## src/rtl/hazard_pkg.sv

```systemverilog
// Shared types for the hazard/forwarding controller.
//   fwd_sel_e  : EX-stage operand source select encoding
//   slot_t     : one shadow-pipeline slot (destination and source register info)
//   REG_ZERO   : architectural x0, which never produces or consumes a hazard
//   slot_writes: true when a slot will architecturally write a non-x0 register
//   fwd_src    : picks the youngest in-flight producer for one EX operand
package hazard_pkg;

    localparam int unsigned SLOT_AW = 5;

    localparam logic [SLOT_AW-1:0] REG_ZERO = '0;

    typedef enum logic [1:0] {
        FWD_NONE = 2'b00,
        FWD_MEM  = 2'b01,
        FWD_WB   = 2'b10
    } fwd_sel_e;

    typedef struct packed {
        logic               valid;
        logic [SLOT_AW-1:0] rd;
        logic               reg_write;
        logic               mem_read;
        logic [SLOT_AW-1:0] rs1;
        logic [SLOT_AW-1:0] rs2;
        logic               use_rs1;
        logic               use_rs2;
    } slot_t;

    function automatic logic slot_writes(input slot_t s);
        return s.valid & s.reg_write & (s.rd != REG_ZERO);
    endfunction

    // MEM wins over WB because it holds the younger producer. A load in MEM
    // has no data yet, so it never forwards from there.
    function automatic fwd_sel_e fwd_src(input slot_t mem_s, input slot_t wb_s,
                                         input logic [SLOT_AW-1:0] rs);
        if (slot_writes(mem_s) && !mem_s.mem_read && (mem_s.rd == rs))
            return FWD_MEM;
        else if (slot_writes(wb_s) && (wb_s.rd == rs))
            return FWD_WB;
        else
            return FWD_NONE;
    endfunction

endpackage

```

## src/rtl/sat_counter.sv

```systemverilog
// Saturating up-counter with asynchronous active-high reset.
//   i_clk   : clock
//   i_rst   : asynchronous reset, clears the count
//   i_inc   : increment enable for this cycle
//   o_count : current count, holds at all-ones instead of wrapping
module sat_counter #(
    parameter int unsigned W = 32
) (
    input  logic         i_clk,
    input  logic         i_rst,
    input  logic         i_inc,
    output logic [W-1:0] o_count
);

    logic [W-1:0] r_count;

    always_ff @(posedge i_clk or posedge i_rst) begin
        if (i_rst)
            r_count <= '0;
        else if (i_inc && (r_count != '1))
            r_count <= r_count + 1'b1;
    end

    assign o_count = r_count;

endmodule

```

## src/rtl/hazard_ctrl_unit.sv

```systemverilog
// Hazard and forwarding controller for the 5-stage RV32I pipeline.
// Keeps a shadow EX/MEM/WB pipeline of register-usage info that advances in
// lockstep with the datapath pipeline registers.
//   clk, rst                 : clock, asynchronous active-high reset
//   id_*                     : decoded fields of the instruction currently in ID
//   ex_mispredict            : branch/jump mispredict resolved in EX
//   mux_Sel_RAW_ID_rs1/rs2   : ID operand takes WB write data
//   ex_fwd_sel_rs1/rs2       : EX operand source (00 ID/EX, 01 MEM, 10 WB)
//   stall_if, stall_id       : load-use stall (hold PC, IF/ID, ID; bubble ID/EX)
//   flush_if_id, flush_id_ex : mispredict squash
//   stall_count, flush_count : saturating event counters
// REG_AW must equal hazard_pkg::SLOT_AW, which sizes the slot fields.
module hazard_ctrl_unit
    import hazard_pkg::*;
#(
    parameter int unsigned REG_AW = 5,
    parameter int unsigned CNT_W  = 32
) (
    input  logic              clk,
    input  logic              rst,
    input  logic              id_valid,
    input  logic [REG_AW-1:0] id_rs1,
    input  logic [REG_AW-1:0] id_rs2,
    input  logic              id_use_rs1,
    input  logic              id_use_rs2,
    input  logic [REG_AW-1:0] id_rd,
    input  logic              id_reg_write,
    input  logic              id_mem_read,
    input  logic              ex_mispredict,
    output logic              mux_Sel_RAW_ID_rs1,
    output logic              mux_Sel_RAW_ID_rs2,
    output logic [1:0]        ex_fwd_sel_rs1,
    output logic [1:0]        ex_fwd_sel_rs2,
    output logic              stall_if,
    output logic              stall_id,
    output logic              flush_if_id,
    output logic              flush_id_ex,
    output logic [CNT_W-1:0]  stall_count,
    output logic [CNT_W-1:0]  flush_count
);

    slot_t    r_ex, r_mem, r_wb;
    slot_t    w_id_slot;
    logic     w_load_use;
    logic     w_stall;
    fwd_sel_e w_fwd_rs1, w_fwd_rs2;

    always_comb begin
        w_id_slot = '{valid:     id_valid,
                      rd:        id_rd,
                      reg_write: id_reg_write,
                      mem_read:  id_mem_read,
                      rs1:       id_rs1,
                      rs2:       id_rs2,
                      use_rs1:   id_use_rs1,
                      use_rs2:   id_use_rs2};
    end

    assign w_load_use = id_valid & r_ex.mem_read & slot_writes(r_ex) &
                        ((id_use_rs1 & (r_ex.rd == id_rs1)) |
                         (id_use_rs2 & (r_ex.rd == id_rs2)));

    // A mispredict squashes the dependent instruction anyway, so it overrides
    // the stall rather than letting both fire.
    assign w_stall     = w_load_use & ~ex_mispredict;
    assign stall_if    = w_stall;
    assign stall_id    = w_stall;
    assign flush_if_id = ex_mispredict;
    assign flush_id_ex = ex_mispredict;

    assign mux_Sel_RAW_ID_rs1 = slot_writes(r_wb) & (r_wb.rd == id_rs1) & id_use_rs1;
    assign mux_Sel_RAW_ID_rs2 = slot_writes(r_wb) & (r_wb.rd == id_rs2) & id_use_rs2;

    always_comb begin
        w_fwd_rs1 = FWD_NONE;
        w_fwd_rs2 = FWD_NONE;
        if (r_ex.valid && r_ex.use_rs1)
            w_fwd_rs1 = fwd_src(r_mem, r_wb, r_ex.rs1);
        if (r_ex.valid && r_ex.use_rs2)
            w_fwd_rs2 = fwd_src(r_mem, r_wb, r_ex.rs2);
    end

    assign ex_fwd_sel_rs1 = w_fwd_rs1;
    assign ex_fwd_sel_rs2 = w_fwd_rs2;

    always_ff @(posedge clk or posedge rst) begin
        if (rst) begin
            r_ex  <= '0;
            r_mem <= '0;
            r_wb  <= '0;
        end else begin
            r_wb  <= r_mem;
            r_mem <= r_ex;
            r_ex  <= (w_load_use || ex_mispredict) ? '0 : w_id_slot;
        end
    end

    sat_counter #(.W(CNT_W)) u_stall_cnt (
        .i_clk   (clk),
        .i_rst   (rst),
        .i_inc   (w_stall),
        .o_count (stall_count)
    );

    sat_counter #(.W(CNT_W)) u_flush_cnt (
        .i_clk   (clk),
        .i_rst   (rst),
        .i_inc   (ex_mispredict),
        .o_count (flush_count)
    );

endmodule

```

## config.mk

```make
export PLATFORM = ihp-sg13g2
export DESIGN_NAME = hazard_ctrl_unit
export DESIGN_NICKNAME = d
export VERILOG_FILES = /design/src/rtl/hazard_pkg.sv /design/src/rtl/sat_counter.sv /design/src/rtl/hazard_ctrl_unit.sv
export SDC_FILE = /design/constraint.sdc
export NUM_CORES = 1
export LEC_CHECK = 0
export CORE_ASPECT_RATIO = 1.2
export CORE_UTILIZATION = 35
export CTS_CLUSTER_SIZE = 5
export DETAILED_ROUTE_END_ITERATION = 8
export DONT_BUFFER_PORTS = 1
export GPL_TIMING_DRIVEN = 0
export HOLD_SLACK_MARGIN = 0.02
export RECOVER_POWER = 100
export SLEW_MARGIN = 20
export SYNTH_ARGS = -nofsm -noshare
export SYNTH_HDL_FRONTEND = slang
export SYNTH_SLANG_ARGS = --single-unit
export TNS_END_PERCENT = 100
```

## constraint.sdc

```tcl
create_clock -name clk -period 2.5 [get_ports clk]
set_input_delay 0.375 -clock clk [delete_from_list [all_inputs] [get_ports clk]]
set_output_delay 0.375 -clock clk [all_outputs]
set_load 0.01 [all_outputs]
```

## Yosys cells after proc, flatten, opt, wreduce, memory -nomap -nowiden

Cells that the tools add are included.

| word-level totals | value |
|---|---|
| latch bits | 0 |
| output and inout bits | 74 |
| memories kept | 0 |
| input port bits | 23 |
| RAM bits | 0 |
| word-level logic and storage cells | 68 |
| register bits after elaboration | 99 |
| ROM bits | 0 |

| cells by class | value |
|---|---|
| mux-type cells | 7 |
| bitwise logic cells | 18 |
| shift-type cells | 0 |
| divide/modulo/power cells | 0 |
| reductions and logical operators | 14 |
| $lt $le $gt $ge | 0 |
| equality and inequality tests | 10 |
| multiply operators | 0 |
| add/sub/neg operators | 2 |

Operators with widths:

| cell | count |
|---|---|
| $add 32x1->32 const B | 2 |
| $ne 32x32->1 const B | 2 |
| $eq 5x5->1 | 8 |
| $mux 20 | 1 |
| $and 1x1->1 | 16 |
| $reduce_bool 5->1 | 3 |
| $mux 2 | 6 |
| $logic_and 1x1->1 | 9 |
| $logic_not 1->1 | 1 |
| $logic_or 1x1->1 | 1 |
| $not 1->1 | 1 |
| $or 1x1->1 | 1 |

## Longest topological paths before layout

Gate-level depths: netlist of run 1.

| depth | value |
|---|---|
| depth after elaboration | 6 |
| depth in mapped cells | 9 |
| gate-level depth less buffers | 7 |

## Hierarchy

A second synthesis of run 1 with hierarchy kept.

| unflattened totals | value |
|---|---|
| cell total of the unflattened synthesis | 478 |
| area, all modules | 8676.4 µm² |

Modules (own cells, without submodules):

| module | seq. area each (µm²) | instances | cells an instance | area each (µm²) |
|---|---|---|---|---|
| sat_counter | 1567.6 | 2 | 160 | 2841.4 |
| hazard_ctrl_unit | 1714.6 | 1 | 158 | 2993.7 |

## Worst setup path before layout of run 1

Ideal clock, no wire load.

| timing | value |
|---|---|
| path type | input port to output port |
| start | in id_rs1[2] |
| end | out stall_if |
| required time | 2125 ps |
| stages on the path | 8 |
| slack | 893 ps |
| data arrival time | 1232 ps |
| path buffers | 3 |
| path through | xor2_1 nor4_1 a22oi_1 or3_1 buf_4 inv_2 buf_4 buf_1 |

| on the way | value |
|---|---|
| cells in the longest elaborated chain, start to end | 5 |

Ends and longest elaborated chain:

| element | line | text |
|---|---|---|
| from (decl) | hazard_ctrl_unit.sv:22 | `input logic [REG_AW-1:0] id_rs1,` |
| $eq 5x5->1 | hazard_ctrl_unit.sv:60 | `((id_use_rs1 & (r_ex.rd == id_rs1)) \|` |
| $and 1x1->1 | hazard_ctrl_unit.sv:60 |  |
| $or 1x1->1 | hazard_ctrl_unit.sv:60 |  |
| $and 1x1->1 | hazard_ctrl_unit.sv:59 | `assign w_load_use = id_valid & r_ex.mem_read & slot_writes(r_ex) &` |
| $and 1x1->1 | hazard_ctrl_unit.sv:65 | `assign w_stall = w_load_use & ~ex_mispredict;` |
| to (decl) | hazard_ctrl_unit.sv:34 | `output logic stall_if,` |

No other way between the ends.

## Worst setup path after layout of run 1

| timing | value |
|---|---|
| start | reg r_ex[14] (netlist name) |
| end | out stall_if |

| on the way | value |
|---|---|
| cells in the longest elaborated chain, start to end | 5 |
| elaborated cells on any way between the ends | 10 |
| those cells by class | eq/ne (2); bitwise (7); reduce/logical (1) |

Ends and longest elaborated chain:

| element | line | text |
|---|---|---|
| from (decl) | hazard_ctrl_unit.sv:42 | `slot_t r_ex, r_mem, r_wb;` |
| from (signal assigned) | hazard_ctrl_unit.sv:94 | `r_ex <= (w_load_use \|\| ex_mispredict) ? '0 : w_id_slot;` |
| $eq 5x5->1, or another cell as far along | hazard_ctrl_unit.sv:60 |  |
| $and 1x1->1 (on tied branches) | hazard_ctrl_unit.sv:60, hazard_ctrl_unit.sv:61, hazard_pkg.sv:31 |  |
| $or 1x1->1 / $and 1x1->1 (equally long branches) | hazard_ctrl_unit.sv:60, hazard_ctrl_unit.sv:59 |  |
| $and 1x1->1 (*) | hazard_ctrl_unit.sv:59 |  |
| $and 1x1->1 (*) | hazard_ctrl_unit.sv:65 |  |

Every way passes the cells marked *; elsewhere a longest branch is shown, timed or not.

==> impl_metrics.tcl, run 1 <==
set metrics [dict create \
    switching_share 0.1599 \
    yosysWarningCount 1 \
    cellLeakagePower_uw 0.9749 \
    htree_num_levels 4 \
    num_vias 3182 \
    design_power_total_uw 3896 \
    core_area_sq_mm 0.02425 \
    crit_path_top_delay_cell "sg13g2_dfrbpq_1" \
    ioPinCount 97 \
    fanout_violations 1 \
    global_route_wire_length_before_repair_um 24080 \
    grt_start_max_net_pins 17 \
    cell_internal_pwr_uw 3272 \
    cp_max_fo 8 \
    grt_usage 0.05964 \
    routed_via_density 6.534 \
    p_comb_frac 0.034 \
    drc 0 \
    seq_power_share 0.594 \
    grt_pass1_vias 3245 \
    fraction_of_the_mapped_netlist_area_in_simple_logic_gates 0.2250 \
    tap_cells 0 \
    clk_pin_slew_ps 30 \
    clock_sinks 99 \
    maxSlewHeadroom 0.8572 \
    tritoncts "built" \
    crit_required_ps 2120 \
    first_pass_iters 4 \
    netSwitchingPower_uw 623.0 \
    worst_setup_slack_for_register_to_register_paths_ps 540 \
    route.antenna.remaining_nets 0 \
    final_period_utilization 0.8512 \
    rsz0062_at_grt "no" \
    worst_hold_path_type "input pin to flip-flop" \
    antenna_cells_inserted 0 \
    ctsResizeCount 0 \
    final_hpwl_from_detailed_placement_um 12830 \
    worst-slew-pin-transition_ps 358.0 \
    rd_place_congestion 0.4991 \
    place.port_buffers 0 \
    max_stage_delay_ps 210 \
    crit_type "flip-flop to output pin" \
    setup_viol_count_final 0 \
    r2r_cells 11 \
    multi_input_comb_area_sq_mm 0.003404 \
    setup.worst_path.end_class "output pin" \
    worstSkewPairLatency_ps 300 \
    synth.cell_area_sq_mm 0.008589 \
    period_minus_slack_ps 2128 \
    row_count 45 \
    syn_to_final_growth_pct 10.86 \
    routed_wire_length_per_instance_um 32.79 \
    first_iter_violations 177 \
    worstPathCellList "xor2_1 > nor4_1 > a22oi_1 > or3_1 > buf_4 > inv_1 > buf_4 > buf_1 > buf_1" \
    final_layout_size_suffix_gt1_frac 0.04723 \
    reg2reg_to "u_stall_cnt.o_count[7]$_DFFE_PP0P_" \
    initial_core_utilization 0.3542 \
    fp.dieH_um 206.6 \
    violations "max-fanout violations" \
    global_route.overflow_total 0 \
    setup.worst_path.start "r_ex[14]$_DFF_PP0_" \
    synth_compound_gate_area_share 0.01436 \
    synth_cells 432 \
    cts_setup_buffers 0 \
    die_area_sq_mm 0.03678 \
    power_density_mw_per_mm2 409.2 \
    peakVddDrop_uv 3978 \
    antenna_violations_before_repair 0 \
    synth_register_bits 99 \
    final-hold-violation-count 0 \
    slew_viols_final 0 \
    max-clock-path-buffers 2 \
    dominantRegCellSynth "sg13g2_dfrbpq_1" \
    clkPwrFrac 0.371 \
    clk_root_buf "sg13g2_buf_8" \
    avgSynthCellArea_sq_um 19.88 \
    cts-buffers-inserted 17 \
    fillerInstances 1468 \
    synth.area.mux_share 0.01267 \
    nets_in_the_synthesized_netlist 455 \
    fmax_mhz 469.9 \
    aggregate_negative_setup_slack_ps 0 \
    status "complete, but fails checks" \
    num-nets-final 499 \
    cts_hold_buffers 0 \
    fin_worst_skew_ps 13.05 \
    netlist-cell-type-count 33 \
    floorplan.die.width_um 178.0 \
    critical_path.reg2reg.startpoint "r_ex[14]$_DFF_PP0_" \
    wl_um 15970 \
    critical_path.endpoint "stall_if" \
    combinational_family_with_the_most_area_after_synthesis "simple AND/OR/NAND/NOR gates" \
    yosysSeqAreaShare 0.5646 \
    seqCellArea_sq_mm 0.004850 \
    crit_arrival_ps 1750 \
    max_cap_violations 0 \
    crit_path_start_kind "flip-flop" \
    synth_xor_area_frac 0.1504 \
]
worst max-delay path, delay by kind of cell, from the launching register on:
kind	cells	cell delay (ps)
xor+xnor	1	120
simple gates	2	350
compound gates	1	120
buf+inv	5	640
flops	1	210
worst min path at each step:
stage | startpoint | to | slack, ps | cells after the start
floorplan | r_ex[13]$_DFF_PP0_ | r_mem[13]$_DFF_PP0_ | 190 | 0
global placement | r_ex[12]$_DFF_PP0_ | r_mem[12]$_DFF_PP0_ | 190 | 0
detailed placement | r_ex[12]$_DFF_PP0_ | r_mem[12]$_DFF_PP0_ | 200 | 0
CTS | id_rd[0] | r_ex[14]$_DFF_PP0_ | 140 | 1
global route | id_rd[4] | r_ex[18]$_DFF_PP0_ | 100 | 1
finish | id_rs2[2] | r_ex[4]$_DFF_PP0_ | 160 | 1
sequential cells by signal, indices dropped and copies added (netlist names):
| register | cells |
|---|---|
| r_ex | 20 |
| r_wb | 7 |
| r_mem | 8 |
| u_stall_cnt.o_count | 32 |
| u_flush_cnt.o_count | 32 |
cell families after synthesis:
group,after synthesis
AO/OA/AOI/OAI,12
AND/OR/NAND/NOR,192
multiplexers,6
buffers and inverters,34
XOR/XNOR,89
flip-flops,99
power groups by stage:
stage / combinational, uW / clock [uW] / sequential, uW
6_report: 133 / 1450 / 2320
5_1_grt: 149 / 1540 / 2330
4_1_cts: 134 / 1480 / 2320
3_5_place_dp: 133 / 0 / 2340
3_3_place_gp: 120 / 0 / 2350
2_1_floorplan: 103 / 0 / 2310
routing by layer:
metal   track usage  wire, um  up-vias
Metal5            0         0        -
Metal4    0.0009770       137        0
Metal3      0.08908      6860       25
Metal2       0.1553      8971     1488
Metal1            -         -     1669
layout make-up:
type,count,area share
repair buffers,25,0.01905
inverters,7,0.004002
clock buffers,17,0.07870
flip-flops and latches,99,0.5093
plain buffers,27,0.02401
multi-input cells,299,0.3575
clock inverters,13,0.007431
synth_stat cells (all sizes together) (2+ instances only):
| cell type | n | area share |
|---|---|---|
| dfrbpq | 99 | 0.56 |
| xor2 | 45 | 0.076 |
| xnor2 | 44 | 0.074 |
| and2 | 32 | 0.034 |
| nand4 | 28 | 0.035 |
| buf | 27 | 0.028 |
| nand3 | 26 | 0.027 |
| nand2 | 24 | 0.021 |
| nor3 | 24 | 0.030 |
| and4 | 15 | 0.026 |
| nor4 | 15 | 0.019 |
| nor2 | 12 | 0.011 |
| and3 | 8 | 0.012 |
| a21oi | 7 | 0.0080 |
| inv | 7 | 0.0046 |
| mux2 | 6 | 0.013 |
| a21o | 2 | 0.0030 |
| nor2b | 2 | 0.0021 |
| o21ai | 2 | 0.0021 |
| or2 | 2 | 0.0021 |
| or4 | 2 | 0.0034 |
placed cells by master (no fill, tap or decap), types with 6 or more instances in the layout:
cell / Yosys / final
sg13g2_dfrbpq_1: 99 / 99
sg13g2_buf_16: 0 / 16
sg13g2_nand3_1: 26 / 26
sg13g2_xnor2_1: 44 / 44
sg13g2_nor2_1: 11 / 11
sg13g2_a21oi_1: 6 / 7
sg13g2_mux2_1: 6 / 6
sg13g2_nand4_1: 28 / 28
sg13g2_xor2_1: 45 / 45
sg13g2_nor3_1: 18 / 24
sg13g2_inv_1: 6 / 20
sg13g2_nor4_1: 15 / 15
sg13g2_nand2_1: 23 / 24
sg13g2_and2_1: 32 / 32
sg13g2_and3_1: 8 / 8
sg13g2_buf_1: 18 / 48
sg13g2_and4_1: 14 / 14
metrics by stage:
stage	area, sq um	hold WS, ps	cells	util	setup slack, ps
after detailed placement	8771	196.5	457	0.3617	469.1
after CTS	9591	141.2	487	0.3955	407.6
final	9522	158.3	487	0.3927	372.0
after global routing	9522	100.2	487	0.3927	171.0
after global placement	8589	192.4	432	0.3542	-360.1
after floorplan	8589	191.8	432	-	212.1
Note: power is estimated with default switching activity, not from simulation.
==> run 2, diff against run 1 <==
--- a/config.mk
+++ b/config.mk
@@ -5,9 +5,10 @@
 export SDC_FILE = /design/constraint.sdc
 export NUM_CORES = 1
 export LEC_CHECK = 0
+export ABC_AREA = 1
 export CORE_ASPECT_RATIO = 1.2
 export CORE_UTILIZATION = 35
-export CTS_CLUSTER_SIZE = 5
+export CTS_CLUSTER_SIZE = 8
 export DETAILED_ROUTE_END_ITERATION = 8
 export DONT_BUFFER_PORTS = 1
 export GPL_TIMING_DRIVEN = 0
==> run 2 against run 1 <==
  * Sequential share of layout area decreased by 11 points
  * Clock power about the same
  * Global-route usage grew 1.1 points
  * Critical endpoint is now u_stall_cnt.o_count[7]$_DFFE_PP0P_
  * Clock skew is 9.2 ps lower
  * Synthesized cell count increased by 27%
  * Hold slack gained 11 ps
  * The flow finishes with violations (max-fanout violations, negative setup slack)
  * Cell count increased by 64%
==> impl_metrics.tcl, run 2 <==
set metrics [dict create \
    setup_viol_count_final 33 \
    tap_cells 0 \
    htree_num_levels 4 \
    maxSlewHeadroom 0.8746 \
    route.antenna.remaining_nets 0 \
    cellLeakagePower_uw 0.9134 \
    worst_hold_path_type "input pin to flip-flop" \
    synth.area.mux_share 0 \
    commonest_cells_after_routing_fill_and_taps_aside "sg13g2_buf_1 (200), sg13g2_inv_1 (97), sg13g2_dfrbpq_1 (93)" \
    wl_um 22050 \
    max-clock-path-buffers 2 \
    worst_setup_slack_for_register_to_register_paths_ps -450 \
    cts-buffers-inserted 17 \
    avgSynthCellArea_sq_um 16.43 \
    critical_path.reg2reg.startpoint "u_stall_cnt.o_count[1]$_DFFE_PP0P_" \
    min-delay-start "id_rs1[2]" \
    row_count 46 \
    status "complete, but fails checks" \
    floorplan.die.width_um 181.5 \
    first_iter_violations 368 \
    peakVddDrop_uv 4045 \
    worst-slew-pin-transition_ps 314.4 \
    worst_hold_path.endpoint "r_ex[9]$_DFF_PP0_" \
    antenna_violations_before_repair 0 \
    max_stage_delay_ps 220 \
    routed_via_density 5.892 \
    post-synth-top-area-cell "sg13g2_dfrbpq_1" \
    dominantRegCellSynth "sg13g2_dfrbpq_1" \
    layout_setup_ws_ps -452.9 \
    reg2reg_to "u_stall_cnt.o_count[7]$_DFFE_PP0P_" \
    syn_to_final_growth_pct 35.31 \
    slew_viols_final 0 \
    nets_in_the_synthesized_netlist 572 \
    fp.dieH_um 210.9 \
    rsz0062_at_grt "yes" \
    rd_place_congestion 0.5042 \
    r2r_cells 37 \
    max_cap_violations 0 \
    routed_wire_length_per_instance_um 27.63 \
    yosys.cell_count.top_type "sg13g2_dfrbpq_1" \
    clk_pin_slew_ps 30 \
    place.port_buffers 0 \
    crit_path_start_kind "flip-flop" \
    final_period_utilization 1.181 \
    global_route.overflow_total 0 \
    violations "max-fanout violations, negative setup slack" \
    synth.cell_area_sq_mm 0.009019 \
    design_power_total_uw 4122 \
    clock_sinks 99 \
    fillerInstances 1436 \
    cp_max_fo 4 \
    antenna_cells_inserted 0 \
    num_vias 4702 \
    yosys-top-cells-count "sg13g2_dfrbpq_1 (99), sg13g2_inv_1 (86), sg13g2_nand2_1 (59)" \
    setup.worst_path.end_class "flip-flop" \
    crit_path_top_delay_cell "sg13g2_dfrbpq_2" \
    tritoncts "built" \
    global_route_wire_length_before_repair_um 30620 \
    fanout_violations 1 \
    grt_pass1_vias 4242 \
    core_area_sq_mm 0.02537 \
    ioPinCount 97 \
    synth.area.top_cells "sg13g2_dfrbpq_1 (54%), sg13g2_xnor2_1 (8.5%), sg13g2_inv_1 (5.2%), sg13g2_nand2_1 (4.7%), sg13g2_nand3_1 (3.6%)" \
    num-nets-final 810 \
    aggregate_negative_setup_slack_ps -9230 \
    synth_cells 549 \
    worstHoldPathCells 1 \
    grt_start_max_net_pins 17 \
    synth_xor_area_frac 0.1191 \
    initial_core_utilization 0.3555 \
    drc 0 \
    cts_hold_buffers 0 \
    critical-path-top-cell-by-count "sg13g2_buf_1" \
    period_minus_slack_ps 2953 \
    crit_type "flip-flop to flip-flop" \
    fmax_mhz 338.7 \
    layout.cells.most_common "sg13g2_buf_1" \
    grt_usage 0.07099 \
    worstSkewPairLatency_ps 290 \
    clk_root_buf "sg13g2_buf_8" \
    crit_arrival_ps 3120 \
    final_layout_size_suffix_gt1_frac 0.1491 \
    fin_worst_skew_ps 3.831 \
    synth_register_bits 99 \
    synth_compound_gate_area_share 0.05532 \
    crit_required_ps 2670 \
    final-hold-violation-count 0 \
    combinational_family_with_the_most_area_after_synthesis "simple AND/OR/NAND/NOR gates" \
    first_pass_iters 5 \
    fraction_of_the_mapped_netlist_area_in_simple_logic_gates 0.2096 \
    synth.top_cell.area_share 0.5377 \
    yosysWarningCount 1 \
    netlist-cell-type-count 25 \
    die_area_sq_mm 0.03828 \
    yosysSeqAreaShare 0.5377 \
    final_hpwl_from_detailed_placement_um 14100 \
    power_density_mw_per_mm2 337.8 \
]
==> run 2: repair_timing <==
| action | 4_1_cts | 5_1_grt |
|---|---|---|
| hold endpoints to repair | 0 | 0 |
| gates resized for setup | 67 | 40 |
| setup buffers | 136 | 108 |
| endpoints found under the setup margin | 62 | 62 |
| pin swaps | 25 | 32 |
==> run 2: critical path, delay by kind of cell, from the launching register on <==
family / cells / cell delay, ps
simple gates: 7 / 480
buf+inv: 29 / 2040
xor+xnor: 1 / 110
flops: 1 / 220
==> run 2: area by class of cell <==
type	instances	area, sq um	share of cell area
multi-input cells	341	3611	0.2959
clock buffers	17	749.3	0.06140
repair buffers	219	2107	0.1726
clock inverters	13	70.76	0.005798
plain buffers	22	326.6	0.02676
inverters	87	479.0	0.03925
flip-flops and latches	99	4861	0.3983
==> run 2: per-stage QoR <==
step / instance area (sq um) / util / hold WS [ps] / worst slack (ps) / cells
2_1_floorplan: 9019 / - / 193.0 / 73.04 / 549
3_3_place_gp: 9019 / 0.3555 / 195.0 / -537.0 / 549
3_5_place_dp: 9237 / 0.3641 / 195.3 / -891.8 / 579
4_1_cts: 11510 / 0.4537 / 143.5 / -174.8 / 738
5_1_grt: 12200 / 0.4810 / 140.1 / -700.5 / 798
6_report: 12200 / 0.4810 / 169.0 / -452.9 / 798
==> run 2: cell families (layout without fill, tap and decap cells) <==
kind of cell,Yosys count,after routing
flip-flops,99,99
AND/OR/NAND/NOR,212,212
XOR/XNOR,74,74
buffers and inverters,109,358
AO/OA/AOI/OAI,55,55
==> run 2: worst max-delay path by stage <==
| stage | start | to | slack (ps) | depth (start not counted) |
|---|---|---|---|---|
| 2_1_floorplan | u_flush_cnt.o_count[0]$_DFFE_PP0P_ | u_flush_cnt.o_count[15]$_DFFE_PP0P_ | 70 | 17 |
| 3_3_place_gp | u_flush_cnt.o_count[0]$_DFFE_PP0P_ | u_flush_cnt.o_count[15]$_DFFE_PP0P_ | -540 | 17 |
| 3_5_place_dp | u_flush_cnt.o_count[0]$_DFFE_PP0P_ | u_flush_cnt.o_count[11]$_DFFE_PP0P_ | -890 | 18 |
| 4_1_cts | u_stall_cnt.o_count[0]$_DFFE_PP0P_ | u_stall_cnt.o_count[19]$_DFFE_PP0P_ | -170 | 31 |
| 5_1_grt | u_stall_cnt.o_count[1]$_DFFE_PP0P_ | u_stall_cnt.o_count[7]$_DFFE_PP0P_ | -700 | 37 |
| 6_report | u_stall_cnt.o_count[1]$_DFFE_PP0P_ | u_stall_cnt.o_count[7]$_DFFE_PP0P_ | -450 | 37 |
==> run 2: report_power, final <==
group | internal (uW) | switching, uW | total (uW)
logic | 173 | 170 | 343
registers | 2230 | 87.0 | 2320
clock network | 973 | 487 | 1460
==> run 2: layer usage <==
| metal | up-vias | track usage | wire, um |
|---|---|---|---|
| Metal3 | 212 | 0.09689 | 8240 |
| Metal1 | 2311 | - | - |
| Metal5 | - | 0 | 0 |
| Metal4 | 0 | 0.003403 | 1622 |
| Metal2 | 2179 | 0.1958 | 12190 |
==> run 3, diff against run 2 <==
--- a/config.mk
+++ b/config.mk
@@ -6,6 +6,7 @@
 export NUM_CORES = 1
 export LEC_CHECK = 0
 export ABC_AREA = 1
+export ABC_CLOCK_PERIOD_IN_PS = 2500
 export CORE_ASPECT_RATIO = 1.2
 export CORE_UTILIZATION = 35
 export CTS_CLUSTER_SIZE = 8
@@ -17,5 +18,6 @@
 export SLEW_MARGIN = 20
 export SYNTH_ARGS = -nofsm -noshare
 export SYNTH_HDL_FRONTEND = slang
+export SYNTH_HIERARCHICAL = 1
 export SYNTH_SLANG_ARGS = --single-unit
 export TNS_END_PERCENT = 100
==> run 3 against run 2 <==
  * The run still ends with max-fanout violations, negative setup slack unresolved
  * Clock power hardly changed
  * Clock skew is 0.92 ps higher
  * Die area is 7.2% higher
  * Global-route usage is 0.58 points lower
  * Non-clock buffer count is 112 lower
  * Core utilization is 6.3 points lower
  * Sequential share of layout area is 2.3 points higher
  * Register-to-register slack better by 410 ps
==> impl_metrics.tcl, run 3 <==
set metrics [dict create \
    fp.dieH_um 218.5 \
    crit_path_start_kind "flip-flop" \
    core_area_sq_mm 0.02761 \
    initial_core_utilization 0.3555 \
    clk_root_buf "sg13g2_buf_8" \
    peakVddDrop_uv 5405 \
    route.antenna.remaining_nets 0 \
    global_route.overflow_total 0 \
    fin_worst_skew_ps 4.750 \
    crit_type "flip-flop to flip-flop" \
    dominantRegCellSynth "sg13g2_dfrbpq_1" \
    final-hold-violation-count 0 \
    crit_path_top_delay_cell "sg13g2_dfrbpq_2" \
    layout_setup_ws_ps -45.55 \
    tap_cells 0 \
    syn_to_final_growth_pct 17.45 \
    setup.worst_path.end_class "flip-flop" \
    worst_path_dominant_cell_family "buffers and inverters" \
    fillerInstances 1680 \
    fraction_of_the_mapped_netlist_area_in_simple_logic_gates 0.3261 \
    status "complete, but fails checks" \
    routed_via_density 5.910 \
    routed_wire_length_per_instance_um 26.54 \
    grt_start_max_net_pins 17 \
    crit_arrival_ps 2730 \
    max_cap_violations 0 \
    yosysSeqAreaShare 0.4941 \
    synth_cells 629 \
    post-synth-top-area-cell "sg13g2_dfrbpq_1" \
    first_pass_iters 4 \
    nets_in_the_synthesized_netlist 652 \
    violations "max-fanout violations, negative setup slack" \
    worst_hold_path_type "input pin to flip-flop" \
    ioPinCount 97 \
    antenna_violations_before_repair 0 \
    first_iter_violations 242 \
    synth.cell_area_sq_mm 0.009816 \
    worstSkewPairLatency_ps 300 \
    synth_xor_area_frac 0.1183 \
    place.port_buffers 0 \
    fanout_violations 1 \
    global_route_wire_length_before_repair_um 30520 \
    rsz0062_at_grt "yes" \
    clock_sinks 99 \
    max-clock-path-buffers 2 \
    drc 0 \
    final_hpwl_from_detailed_placement_um 14500 \
    power_density_mw_per_mm2 340.7 \
    yosys-top-cells-count "sg13g2_nand2_1 (175), sg13g2_dfrbpq_1 (99), sg13g2_nand3_1 (70)" \
    worst-slew-pin-transition_ps 319.4 \
    num_vias 4509 \
    fmax_mhz 392.8 \
    clk_pin_slew_ps 30 \
    grt_pass1_vias 4360 \
    synth.top_cell.area_share 0.4941 \
    layout.cells.most_common "sg13g2_nand2_1" \
    cts-buffers-inserted 17 \
    yosys.cell_count.top_type "sg13g2_nand2_1" \
    combinational_family_with_the_most_area_after_synthesis "simple AND/OR/NAND/NOR gates" \
    aggregate_negative_setup_slack_ps -45.55 \
    die_area_sq_mm 0.04104 \
    row_count 48 \
    floorplan.die.width_um 187.9 \
    worst-path-buf-inv 23 \
    final_period_utilization 1.018 \
    slew_viols_final 0 \
    htree_num_levels 4 \
    yosysWarningCount 5 \
    detailedPlace.worstSlack_ps -274.3 \
    period_minus_slack_ps 2546 \
    grt_usage 0.06518 \
    maxSlewHeadroom 0.8726 \
    tritoncts "built" \
    synth.area.top_cells "sg13g2_dfrbpq_1 (49%), sg13g2_nand2_1 (13%), sg13g2_nand3_1 (6.5%), sg13g2_xnor2_1 (6.4%), sg13g2_xor2_1 (5.5%)" \
    critical-path-top-cell-by-count "sg13g2_buf_1" \
    rd_place_congestion 0.5001 \
    synth_register_bits 99 \
    netlist-cell-type-count 28 \
    antenna_cells_inserted 0 \
    wl_um 20250 \
    cellLeakagePower_uw 1.063 \
    final_layout_size_suffix_gt1_frac 0.1271 \
    synth.area.mux_share 0 \
    crit_required_ps 2680 \
    avgSynthCellArea_sq_um 15.61 \
    cp_max_fo 4 \
    commonest_cells_after_routing_fill_and_taps_aside "sg13g2_nand2_1 (173), sg13g2_buf_1 (105), sg13g2_dfrbpq_1 (94)" \
    final.hold.worst_slack_ps 171.5 \
    max_stage_delay_ps 230 \
    setup_viol_count_final 1 \
    num-nets-final 775 \
    synth_compound_gate_area_share 0.01442 \
]
## run 3: cell types whose count changed in the layout (fill, tap and decap cells not counted), moves of 18 or more
| cell | change |
|---|---|
| sg13g2_buf_1 | -95 |
| sg13g2_nand3_1 | +34 |
| sg13g2_nand2_2 | -18 |
| sg13g2_o21ai_1 | -27 |
| sg13g2_inv_1 | -45 |
| sg13g2_nand2_1 | +132 |
## run 3: layer usage
metal   vias up  global-route usage  routed length [um]
Metal1     2367                   -                   -
Metal2     2018              0.1737               11310
Metal3      124             0.09356                8063
Metal4        0            0.003265                 876
Metal5        -                   0                   0
## run 3: per-stage QoR
| step | utilization | power, uW | cell area [sq um] | cells |
|---|---|---|---|---|
| after floorplan | - | 2431 | 9816 | 629 |
| after global placement | 0.3555 | 2467 | 9816 | 629 |
| after detailed placement | 0.3650 | 2482 | 10080 | 665 |
| after CTS | 0.4052 | 3962 | 11190 | 732 |
| after global routing | 0.4176 | 4059 | 11530 | 763 |
| final | 0.4176 | 3928 | 11530 | 763 |
## run 3: repair_timing
item / 4_1_cts / 5_1_grt
cloned: 0 / 0
hold buffers: 0 / 0
gates resized for setup: 4 / 31
hold endpoints to repair: 0 / 0
pin swaps: 5 / 18
setup buffers: 37 / 59
endpoints found under the setup margin: 56 / 64
## run 3: layout make-up
cell class | count | area [sq um] | area share
plain buffers | 25 | 225.0 | 0.01952
inverters | 43 | 241.3 | 0.02093
clock buffers | 17 | 749.3 | 0.06500
repair buffers | 104 | 836.4 | 0.07255
multi-input cells | 462 | 4547 | 0.3944
clock inverters | 13 | 70.76 | 0.006138
flip-flops and latches | 99 | 4859 | 0.4215
## run 3: path summary, 6_finish.rpt
kind,startpoint,to,slack (ps),cells past startpoint
worst min register to register,r_mem[19]$_DFF_PP0_,r_wb[19]$_DFF_PP0_,200,0
worst max-delay path,u_stall_cnt/o_count[0]$_DFFE_PP0P_,u_stall_cnt/o_count[6]$_DFFE_PP0P_,-50,29
min in group asynchronous,rst,u_stall_cnt/o_count[7]$_DFFE_PP0P_,360,2
max in group asynchronous,rst,u_stall_cnt/o_count[10]$_DFFE_PP0P_,1540,4
worst max register to register,u_stall_cnt/o_count[0]$_DFFE_PP0P_,u_stall_cnt/o_count[6]$_DFFE_PP0P_,-50,29
worst min-delay path,id_rs2[0],r_ex[2]$_DFF_PP0_,170,1
## run 3: cells by family after synthesis
group,count (synthesis)
simple gates,367
flops,99
xor+xnor,80
buf+inv,68
compound gates,15
## run 3: power breakdown
group	internal (uW)	switching, uW
Sequential	2220	61.7
Combinational	89.1	90.7
Clock	973	489
Total	3290	641
